## src/rtl/uart_tx.sv

```systemverilog
// UART transmitter: 8N1/8N2 frames, LSB first, one bit per TICKS_PER_BIT clocks.
// A one-entry holding register lets the host queue the next byte so frames go out gap-free.
module uart_tx #(
   parameter int unsigned TICKS_PER_BIT = 16,
   parameter int unsigned STOP_BITS     = 1
) (
   input  logic       sys_clk,
   input  logic       reset_n,
   input  logic [7:0] data_in,
   input  logic       data_valid,
   output logic       data_ready,
   output logic       TX,
   output logic       tx_busy,
   output logic       tx_done
);

   localparam int unsigned   TW          = $clog2(TICKS_PER_BIT);
   localparam logic [TW-1:0] TICK_LAST   = TW'(TICKS_PER_BIT - 1);
   localparam logic [TW-1:0] TICK_PENULT = TW'(TICKS_PER_BIT - 2);
   localparam logic          STOP_LAST   = 1'(STOP_BITS - 1);

   typedef enum logic [1:0] {StIdle, StStart, StData, StStop} state_e;

   state_e        state_q;
   logic [TW-1:0] tick_q;
   logic [2:0]    bit_q;
   logic          stop_q;
   logic [7:0]    shift_q;
   logic [7:0]    hold_q;
   logic          hold_full_q;

   logic tick_end;
   logic frame_end;
   logic accept;
   logic load;

   assign tick_end   = (tick_q == TICK_LAST);
   assign frame_end  = (state_q == StStop) && tick_end && (stop_q == STOP_LAST);
   assign accept     = data_valid && !hold_full_q;
   assign load       = hold_full_q && ((state_q == StIdle) || frame_end);
   assign data_ready = ~hold_full_q;

   always_ff @(posedge sys_clk or negedge reset_n) begin
      if (!reset_n) begin
         state_q     <= StIdle;
         tick_q      <= '0;
         bit_q       <= '0;
         stop_q      <= 1'b0;
         shift_q     <= '0;
         hold_q      <= '0;
         hold_full_q <= 1'b0;
         TX          <= 1'b1;
         tx_busy     <= 1'b0;
         tx_done     <= 1'b0;
      end else begin
         // A load and an accept can never coincide: accept needs the hold empty.
         if (load) begin
            hold_full_q <= 1'b0;
         end else if (accept) begin
            hold_full_q <= 1'b1;
            hold_q      <= data_in;
         end

         tx_done <= 1'b0;

         unique case (state_q)
            StIdle: begin
               if (hold_full_q) begin
                  state_q <= StStart;
                  shift_q <= hold_q;
                  tick_q  <= '0;
                  TX      <= 1'b0;
                  tx_busy <= 1'b1;
               end
            end
            StStart: begin
               if (tick_end) begin
                  state_q <= StData;
                  tick_q  <= '0;
                  bit_q   <= '0;
                  TX      <= shift_q[0];
               end else begin
                  tick_q <= tick_q + TW'(1);
               end
            end
            StData: begin
               if (tick_end) begin
                  tick_q <= '0;
                  bit_q  <= bit_q + 3'd1;
                  if (bit_q == 3'd7) begin
                     state_q <= StStop;
                     stop_q  <= 1'b0;
                     TX      <= 1'b1;
                  end else begin
                     shift_q <= shift_q >> 1;
                     TX      <= shift_q[1];
                  end
               end else begin
                  tick_q <= tick_q + TW'(1);
               end
            end
            StStop: begin
               // Registered pulse: raise it one edge early so it lands on the final stop cycle.
               if ((tick_q == TICK_PENULT) && (stop_q == STOP_LAST)) begin
                  tx_done <= 1'b1;
               end
               if (tick_end) begin
                  tick_q <= '0;
                  if (stop_q != STOP_LAST) begin
                     stop_q <= 1'b1;
                  end else if (hold_full_q) begin
                     state_q <= StStart;
                     shift_q <= hold_q;
                     TX      <= 1'b0;
                  end else begin
                     state_q <= StIdle;
                     tx_busy <= 1'b0;
                  end
               end else begin
                  tick_q <= tick_q + TW'(1);
               end
            end
            default: state_q <= StIdle;
         endcase
      end
   end

endmodule
```

## config.mk

```make
export PLATFORM = asap7
export DESIGN_NAME = uart_tx
export DESIGN_NICKNAME = d
export VERILOG_FILES = /design/src/rtl/uart_tx.sv
export SDC_FILE = /design/constraint.sdc
export NUM_CORES = 1
export LEC_CHECK = 0
export BUFFER_PORTS_ARGS = -buffer_cell BUFx2_ASAP7_75t_R
export CAP_MARGIN = 5
export CORE_MARGIN = 1
export CORE_UTILIZATION = 25
export CORNER = BC
export DETAILED_ROUTE_END_ITERATION = 8
export GPL_TIMING_DRIVEN = 0
export HOLD_SLACK_MARGIN = 2.0
export SLEW_MARGIN = 15
export SYNTH_ARGS = -nofsm -noshare
export SYNTH_HDL_FRONTEND = slang
export SYNTH_SLANG_ARGS = --single-unit
```

## constraint.sdc

```tcl
# times in ps, capacitances in fF
create_clock -name sys_clk -period 216 [get_ports sys_clk]
set_input_delay 0 -clock sys_clk [delete_from_list [all_inputs] [get_ports sys_clk]]
set_output_delay 0 -clock sys_clk [all_outputs]
set_load 2 [all_outputs]
```

==> results of run 1 <==
where the power goes:
group	switching, mW	internal (mW)	total, mW
logic	0.314	0.305	0.619
clock network	0.0728	0.0647	0.138
registers	0.0587	0.332	0.391
kinds of logic (layout without fill, tap and decap cells):
logic type	after synthesis	after routing	synth area share (%)
compound gates	53	53	24.71
xor+xnor	1	1	0.6828
simple gates	52	52	20.42
other cells	1	29	0.1862
buf+inv	26	80	7.200
flops	29	29	46.80
layout make-up:
| type | instances | area share, % |
|---|---|---|
| well taps | 70 | 6.616 |
| repair buffers | 47 | 11.11 |
| clock inverters | 1 | 0.2363 |
| flip-flops and latches | 29 | 35.63 |
| inverters | 12 | 1.701 |
| tie cells | 29 | 4.112 |
| plain buffers | 14 | 3.781 |
| clock buffers | 6 | 1.938 |
| multi-input cells | 106 | 34.88 |
sequential cells by signal, indices dropped and copies added, names as in the netlist:
name / flops
bit_q: 3
tx_busy: 1
tx_done: 1
tick_q: 4
TX: 1
shift_q: 8
state_q: 2
hold_full_q: 1
hold_q: 8
worst max-delay path, cell delays in order (launching register included):
cell,delay [ps]
DFFASRHQNx1,44
BUFx4f,19
OR4x1,34
BUFx3,24
NOR2x1,20
AOI211x1,19
AO21x1,18
BUFx2,13
cells in the mapped netlist:
cell type,instances
NOR3x1,1
AOI221x1,1
AND2x2,4
XNOR2x2,1
AOI21x1,8
AND4x1,1
OR5x1,1
TIEHIx1,1
AND3x1,15
OA22x2,1
NAND2x1,13
DFFASRHQNx1,29
OAI21x1,6
OA21x2,16
AO21x1,15
AOI211x1,2
OR4x1,5
BUFx6f,1
BUFx3,2
OA211x2,1
BUFx4f,1
BUFx2,10
OAI22x1,1
NOR2x1,6
NAND2x2,1
OR3x1,5
AO22x1,2
INVx1,12
routing by layer:
layer,global-route usage (%),wire (um)
M2,9.426,185
M3,8.346,219
M4,1.822,25
M5,0.9738,5
M6,0,0
M7,0,0
stage by stage:
step	power [mW]	setup slack [ps]	util [%]	hold slack [ps]	cell area, um2
5_1_grt	1.196	14.28	33.77	7.420	30.85
3_3_place_gp	0.9680	28.99	30.41	16.02	27.77
6_report	1.148	20.56	33.77	9.744	30.85
4_1_cts	1.154	21.52	33.77	7.158	30.85
2_1_floorplan	0.9038	38.78	-	-25.79	24.71
3_5_place_dp	0.9730	29.66	30.41	16.41	27.77
path summary, 6_finish.rpt:
kind / start / to / slack, ps / cells past startpoint
worst max-delay path: tick_q[1] / hold_full_q / 21 / 7
worst min-delay path: data_in[4] / hold_q[4] / 10 / 5
worst max register to register: tick_q[1] / hold_full_q / 21 / 7
worst min register to register: shift_q[7] / shift_q[7] / 40 / 1
max in group asynchronous: reset_n / shift_q[4] / 160 / 6
min in group asynchronous: reset_n / TX / 10 / 6
==> metrics, run 1 <==
# Post-CTS Setup Buffers=0; Post-Layout Cell Count=314; CTS Buf Count=5; Skew-Pair Late Insertion Delay=roughly 37 ps; share of layout cells above drive strength 1=37.70%; Initial Util=between 20% and 30%; worst min path class=in2reg; routed wire length per instance=1.385 um; Hold Vio Cnt, Final=0; most frequent cells in the layout=BUFx2 (62), DFFASRHQNx1 (29), TIEHIx1 (29); Ys Warns=1; multi-input logic area=10.76 um2; gpl congestion=0.5075; Vias/cell=roughly 5.5; crit path kind=reg2reg; largest fanout on the critical path=10; Total Wirelength=between 400 and 500 um; Die Ht=11.69 um; die width=around 12 um; number of fill cells in the layout=465; Worst Setup End Kind=flop; pin count of the biggest net entering global routing=29; post-DP HPWL=just under 300 um; sequential-to-total area share from yosys stat=46.80%; full die area=136.7 um2; pwr/cell area=37200 nW/um2; drt drc=0; Tmin final=195.4 ps; Req. time, crit path=between 200 and 300 ps; Lkg Pwr=between 10 and 15 nW; Synth Register Bits=29; vias in the first global route=1671; post-synthesis cell type count=28; # rows=35; Initial DRC Count=14; setup TNS=0 ps; Layout area overhead=31.35%; mapped cell area=23.49 um2; Clock Path Buffers=2; detailed-route via count=1718; total core area=91.34 um2; Antenna diodes=0; remaining global-route overflow=0; cts-stage hold buffer count=33; post-route ant nets=0; fin crit share=90.48%; GRT Total Usage=4.211%; fmax=5117 MHz; RSZ-0062 raised after global routing=no; Synth area leader=DFFASRHQNx1; Inst Count DP=274; skew final=2.806 ps; status=completed; Area contributors post-synth=DFFASRHQNx1 (47%), OA21x2 (7.0%), AND3x1 (5.6%), AO21x1 (5.6%), NAND2x1 (4.8%); first-pass GRT wire length=749 um; CTS root buffer=BUFx2; final setup fails=0; Slew HR=70.97%; commonest non-fill, non-tap cell in the layout=BUFx2; PortBufs=14; startpoint class of the critical path=flop; clock tree sinks=29; CTS tree=done; Tightest Pin Transition=92.91 ps; DRT Pass-1 Iters=5; Reg area=10.99 um2; Yosys top cell area share=46.80%; I/O pin total=15; # resized after CTS=0; Avg Inst Size Synth=0.1450 um2; final-stage net count=255; max-cap violations=0; H-tree Lvls=2; WP data arrival=231 ps; Max VDD drop=8.150 mV; Final Slew Violations=0; Syn Inst Count=162; clk slew on worst S/H paths=between 20 and 25 ps
(Power assumes the default switching activity.)
==> inputs of run 2 (changes only) <==
--- a/config.mk
+++ b/config.mk
@@ -10,3 +10,3 @@
 export CORE_MARGIN = 1
-export CORE_UTILIZATION = 25
+export CORE_UTILIZATION = 59
 export CORNER = BC
@@ -15,2 +15,3 @@
 export HOLD_SLACK_MARGIN = 2.0
+export PLACE_DENSITY = 0.81
 export SLEW_MARGIN = 15
==> constraint.sdc (replaced) <==
# times in ps, capacitances in fF
create_clock -name sys_clk -period 216 [get_ports sys_clk]
set_input_delay 54 -clock sys_clk [delete_from_list [all_inputs] [get_ports sys_clk]]
set_output_delay 54 -clock sys_clk [all_outputs]
set_load 2 [all_outputs]
==> run 2 against run 1 <==
Net effect:
- critical path type unchanged
- flip-flop and latch count is the same
- total power shrank 4.8%
- worst hold slack gained 20 ps
- design area shrank 10%
- count of clock-buffer cells in the layout grew 1
- largest cell class unchanged
- via count shrank 5.2%
- first-iteration DRC count grew 43%
- worst setup slack gained 5.2 ps
- critical path depth shrank 1
- fmax grew 2.7%
- register-to-register slack gained 5 ps
==> metrics, run 2 (same netlist as run 1, synthesis figures left out) <==
worst min path class=in2reg; Initial DRC Count=20 (+6); power share of the sequential group=35.9% (+1.9 points); detailed-route via count=1628 (-5.2%); full die area=69.04 um2 (-49%); Clock Path Buffers=2 (unchanged); # rows=23 (-34%); clk slew on worst S/H paths=19 ps (-2 ps); cts-stage hold buffer count=0 (-100%); CTS Buf Count=5 (unchanged); first-pass GRT wire length=655 um (-13%); Sw Ratio=39.56% (+0.71 points); setup TNS=0 ps (unchanged); routed wire length per instance=1.556 um (+12%); Inst Count DP=250 (-8.8%); Clock power frac=11.2% (-0.8 points); CTS root buffer=BUFx2; Total Wirelength=400 um (-8.0%); CTS tree=done; H-tree Lvls=2 (unchanged); fin crit share=88.08% (-2.4 points); total core area=38.90 um2 (-57%); # Post-CTS Setup Buffers=0 (unchanged); max-cap violations=0 (unchanged); final total power=1.092 mW (-4.8%); Max VDD drop=11.24 mV (+38%); Internal Power=0.6599 mW (-5.9%); Layout area overhead=17.88%; Req. time, crit path=247 ps (-5 ps); vias in the first global route=1528 (-8.6%); commonest non-fill, non-tap cell in the layout=BUFx2; top flop regs=hold_q (8), shift_q (8), tick_q (4); status=completed; final worst slack=25.76 ps (+5.196 ps); pin count of the biggest net entering global routing=30 (+3.4%); Final Cell Area=27.69 um2 (-10%); worst-case reg-to-reg path depth=6 (-1); final core occ=71.18% (+37 points); crit path kind=reg2reg; hold path depth=2 (-3); skew final=2.738 ps (-0.06751 ps); DRT Pass-1 Iters=2 (-3); Setup Slack @ Placement=30.37 ps (+0.7084 ps); post-DP HPWL=292.2 um (+0.38%); Fin Hold WS=29.47 ps (+19.72 ps); most frequent cells in the layout=BUFx2 (30), DFFASRHQNx1 (29), TIEHIx1 (29); routed wl M4=39 um (+56%); WL M2=132 um (-29%); Skew-Pair Late Insertion Delay=36 ps (about the same); Tmin final=190.2 ps (-5.196 ps); R2R Setup Slk=26 ps (+5 ps); Hold Vio Cnt, Final=0 (unchanged); sw power=0.4320 mW (-3.1%); final-stage net count=222 (-13%); Final Slew Violations=0 (unchanged); drt drc=0 (unchanged); fmax=5256 MHz (+2.7%); remaining global-route overflow=0 (unchanged); startpoint class of the critical path=flop; largest fanout on the critical path=9 (-1); Lkg Pwr=13.28 nW (-11%); gpl congestion=0.4937 (-2.7%); routed length on M3=218 um (-0.46%); pwr/cell area=39440 nW/um2 (+6.0%); final setup fails=0 (unchanged); Antenna diodes=0 (unchanged); Worst Setup End Kind=flop; Slew HR=71.54% (+0.57 points); Post-Layout Cell Count=257 (-18%); Initial Util=60.38% (+35 points); Tightest Pin Transition=91.08 ps (-1.831 ps); share of layout cells above drive strength 1=27.96% (-9.7 points); clock tree sinks=29 (unchanged); I/O pin total=15 (unchanged); die width=8.309 um (-29%); WP data arrival=221 ps (-10 ps); dpl cell area=27.08 um2 (-2.5%); # resized after CTS=0 (unchanged); Combinational Power Share=52.9% (-1.1 points); post-route ant nets=0 (unchanged); Vias/cell=6.335 (+16%); RSZ-0062 raised after global routing=no; Die Ht=8.309 um (-29%); GRT Total Usage=7.646% (+3.4 points); PortBufs=14 (unchanged)
[run 2: cell types whose count changed in the layout (fill, tap and decap cells not counted), sizes merged]
cell  delta
INV      -1
BUF     -32
[run 2: layout make-up]
type / instances / area [um2]
fill: 208 / 11.21
sequential: 29 / 10.99
multi-input combinational: 106 / 10.76
tap: 46 / 1.341
tie: 29 / 1.268
buffer: 14 / 1.166
timing repair buffer: 14 / 1.021
clock buffer: 7 / 0.6124
inverter: 12 / 0.5249
[run 2: layer usage]
layer / vias to the layer above / part of all wire, % / track usage [%]
M3: 106 / 55 / 16.98
M6: 0 / 0 / 0
M2: 884 / 33 / 14.38
M1: 624 / - / -
M5: 0 / 2.5 / 2.498
M7: - / 0 / 0
M4: 14 / 9.8 / 3.415
[run 2: path summary, 6_finish.rpt]
kind,startpoint,to
max reg2reg,tick_q[1],shift_q[3]
min,data_valid,hold_full_q
max,tick_q[1],shift_q[3]
max in group asynchronous,reset_n,TX
min reg2reg,shift_q[7],shift_q[7]
min in group asynchronous,reset_n,tick_q[3]
[run 2: power groups by stage]
stage	combinational (mW)	clock (mW)	sequential, mW
2_1_floorplan	0.513	0	0.391
3_3_place_gp	0.564	0	0.395
3_5_place_dp	0.575	0	0.398
4_1_cts	0.577	0.123	0.392
5_1_grt	0.601	0.130	0.397
6_report	0.577	0.123	0.392
[run 2: critical path, stage by stage, from the launching register on]
cell	delay, ps
DFFASRHQNx1	43
BUFx4f	19
OR4x1	35
OA22x2	23
BUFx2	22
NAND2x2	25
AOI21x1	14
==> inputs of run 3 (changes only) <==
CTS_BUF_LIST = BUFx4_ASAP7_75t_R   (was unset)
==> run 3 against run 2 <==
Net effect:
- global-route usage fell by 0.097 points
- total power is 1.1% higher
- die area stayed put
- fmax increased by 0.43%
- count of clock-buffer cells in the layout shrank 1
- sequential power about the same
- combinational power barely moved
- cell count unchanged
- clock power increased by 9.8%
- critical path depth unchanged
==> metrics, run 3 (same netlist as run 1, synthesis figures left out) <==
setup TNS=0 ps (unchanged); top flop regs=hold_q (8), shift_q (8), tick_q (4); post-DP HPWL=292.2 um (unchanged); Final Slew Violations=0 (unchanged); final core occ=71.33% (+0.15 points); Tmin final=189.4 ps (-0.8054 ps); remaining global-route overflow=0 (unchanged); Max VDD drop=11.39 mV (+1.3%); Clock Path Buffers=2 (unchanged); max incr delay on CP=41 ps (about the same); routed wl M4=34 um (-13%); status=completed; Req. time, crit path=250 ps (+3 ps); CTS root buffer=BUFx4; detailed-route via count=1616 (-0.74%); I/O pin total=15 (unchanged); CTS tree=done; skew final=2.225 ps (-0.5127 ps); Vias/cell=6.288 (-0.74%); CP cell instances=BUFx4f, OR4x1, OA22x2, BUFx2, NAND2x2, AOI21x1; Total Wirelength=395 um (-1.3%); max-cap violations=0 (unchanged); Final Cell Area=27.75 um2 (+0.21%); final setup fails=0 (unchanged); Initial Util=60.38% (unchanged); Initial DRC Count=28 (+40%); Clock power frac=12.2% (+1.0 points); startpoint class of the critical path=flop; sw power=0.4326 mW (+0.13%); Combinational Power Share=52.2% (-0.7 points); # Post-CTS Setup Buffers=0 (unchanged); clk slew on worst S/H paths=15 ps (-5 ps); vias in the first global route=1526 (-0.13%); Slew HR=71.48% (about the same); final-stage net count=222 (unchanged); worst min path class=in2reg; routed length on M3=216 um (-0.92%); # rows=23 (unchanged); die width=8.309 um (unchanged); most frequent cells in the layout=DFFASRHQNx1 (29), TIEHIx1 (29), BUFx2 (24); GRT Total Usage=7.549% (-0.097 points); fin crit share=87.70% (-0.37 points); power share of the sequential group=35.6% (-0.3 points); Worst Setup End Kind=flop; CTS Buf Count=5 (unchanged); crit path kind=reg2reg; routed wire length per instance=1.537 um (-1.2%); Sw Ratio=39.20% (-0.37 points); # resized after CTS=0 (unchanged); fmax=5279 MHz (+0.43%); pin count of the biggest net entering global routing=30 (unchanged); first-pass GRT wire length=653 um (-0.31%); Die Ht=8.309 um (unchanged); post-route ant nets=0 (unchanged); PortBufs=14 (unchanged); H-tree Lvls=2 (unchanged); share of layout cells above drive strength 1=27.96% (unchanged); Antenna diodes=0 (unchanged); dpl cell area=27.08 um2 (unchanged); Skew-Pair Late Insertion Delay=40 ps (+4 ps); RSZ-0062 raised after global routing=no; CP max stage cell=DFFASRHQNx1; drt drc=0 (unchanged); clock tree sinks=29 (unchanged); Hold Vio Cnt, Final=0 (unchanged); gpl congestion=0.4937 (unchanged); pwr/cell area=39780 nW/um2 (+0.86%); DRT Pass-1 Iters=3 (+1); WP data arrival=223 ps (+2 ps); full die area=69.04 um2 (unchanged); cts-stage hold buffer count=0 (unchanged); Tightest Pin Transition=91.25 ps (+0.1716 ps); total core area=38.90 um2 (unchanged); Lkg Pwr=13.36 nW (+0.57%); WL M2=135 um (+2.3%); largest fanout on the critical path=9 (unchanged); Layout area overhead=18.13%; Internal Power=0.6710 mW (+1.7%)
-- run 3: changes by cell type in the layout (fill, tap and decap cells not counted), sizes merged --
| cell | delta |
|---|---|
| INV | +1 |
| BUF | -1 |
-- run 3: worst max-delay path, delay by kind of cell (launching register included) --
kind,cells,cell delay [ps]
buffers and inverters,2,41
DFF,1,41
and+or+nand+nor,2,60
AOI/OAI and AO/OA,2,37
-- run 3: stage by stage --
| step | power [mW] | instances | hold WS (ps) | setup slack, ps |
|---|---|---|---|---|
| after floorplan | 0.9038 | 190 | 28.21 | 38.78 |
| after global placement | 0.9597 | 250 | 37.84 | 30.64 |
| after detailed placement | 0.9729 | 250 | 38.05 | 30.37 |
| after CTS | 1.106 | 257 | 27.09 | 28.03 |
| after global routing | 1.140 | 257 | 26.60 | 22.02 |
| final | 1.104 | 257 | 26.81 | 26.56 |
-- run 3: area by class of cell --
class                      count  area (um2)
sequential                    29       10.99
multi-input combinational    106       10.76
clock buffer                   6      0.6124
tie                           29       1.268
fill                         202       11.15
buffer                        14       1.166
timing repair buffer          14       1.021
clock inverter                 1     0.05832
inverter                      12      0.5249
tap                           46       1.341
-- run 3: final timing paths --
path                                    end        from  depth (start not counted)  slack, ps
max in group asynchronous                TX     reset_n                          1        149
min in group asynchronous         tick_q[3]     reset_n                          1         27
worst max register to register   shift_q[3]   tick_q[1]                          6         27
worst max-delay path             shift_q[3]   tick_q[1]                          6         27
worst min-delay path            hold_full_q  data_valid                          2         27
worst min register to register   shift_q[7]  shift_q[7]                          1         38
-- run 3: power groups by stage --
stage | Clock [mW] | Combinational [mW] | Sequential [mW]
after floorplan | 0 | 0.513 | 0.391
after global placement | 0 | 0.564 | 0.395
after detailed placement | 0 | 0.575 | 0.398
after CTS | 0.136 | 0.577 | 0.393
after global routing | 0.141 | 0.601 | 0.398
final | 0.135 | 0.576 | 0.393
-- run 3: layer usage --
| metal | global-route usage, % | vias up | share of wire, % |
|---|---|---|---|
| M6 | 0 | 0 | 0 |
| M5 | 2.691 | 0 | 2.5 |
| M4 | 2.683 | 13 | 8.6 |
| M7 | 0 | - | 0 |
| M1 | - | 624 | - |
| M3 | 16.79 | 83 | 55 |
| M2 | 14.61 | 896 | 34 |
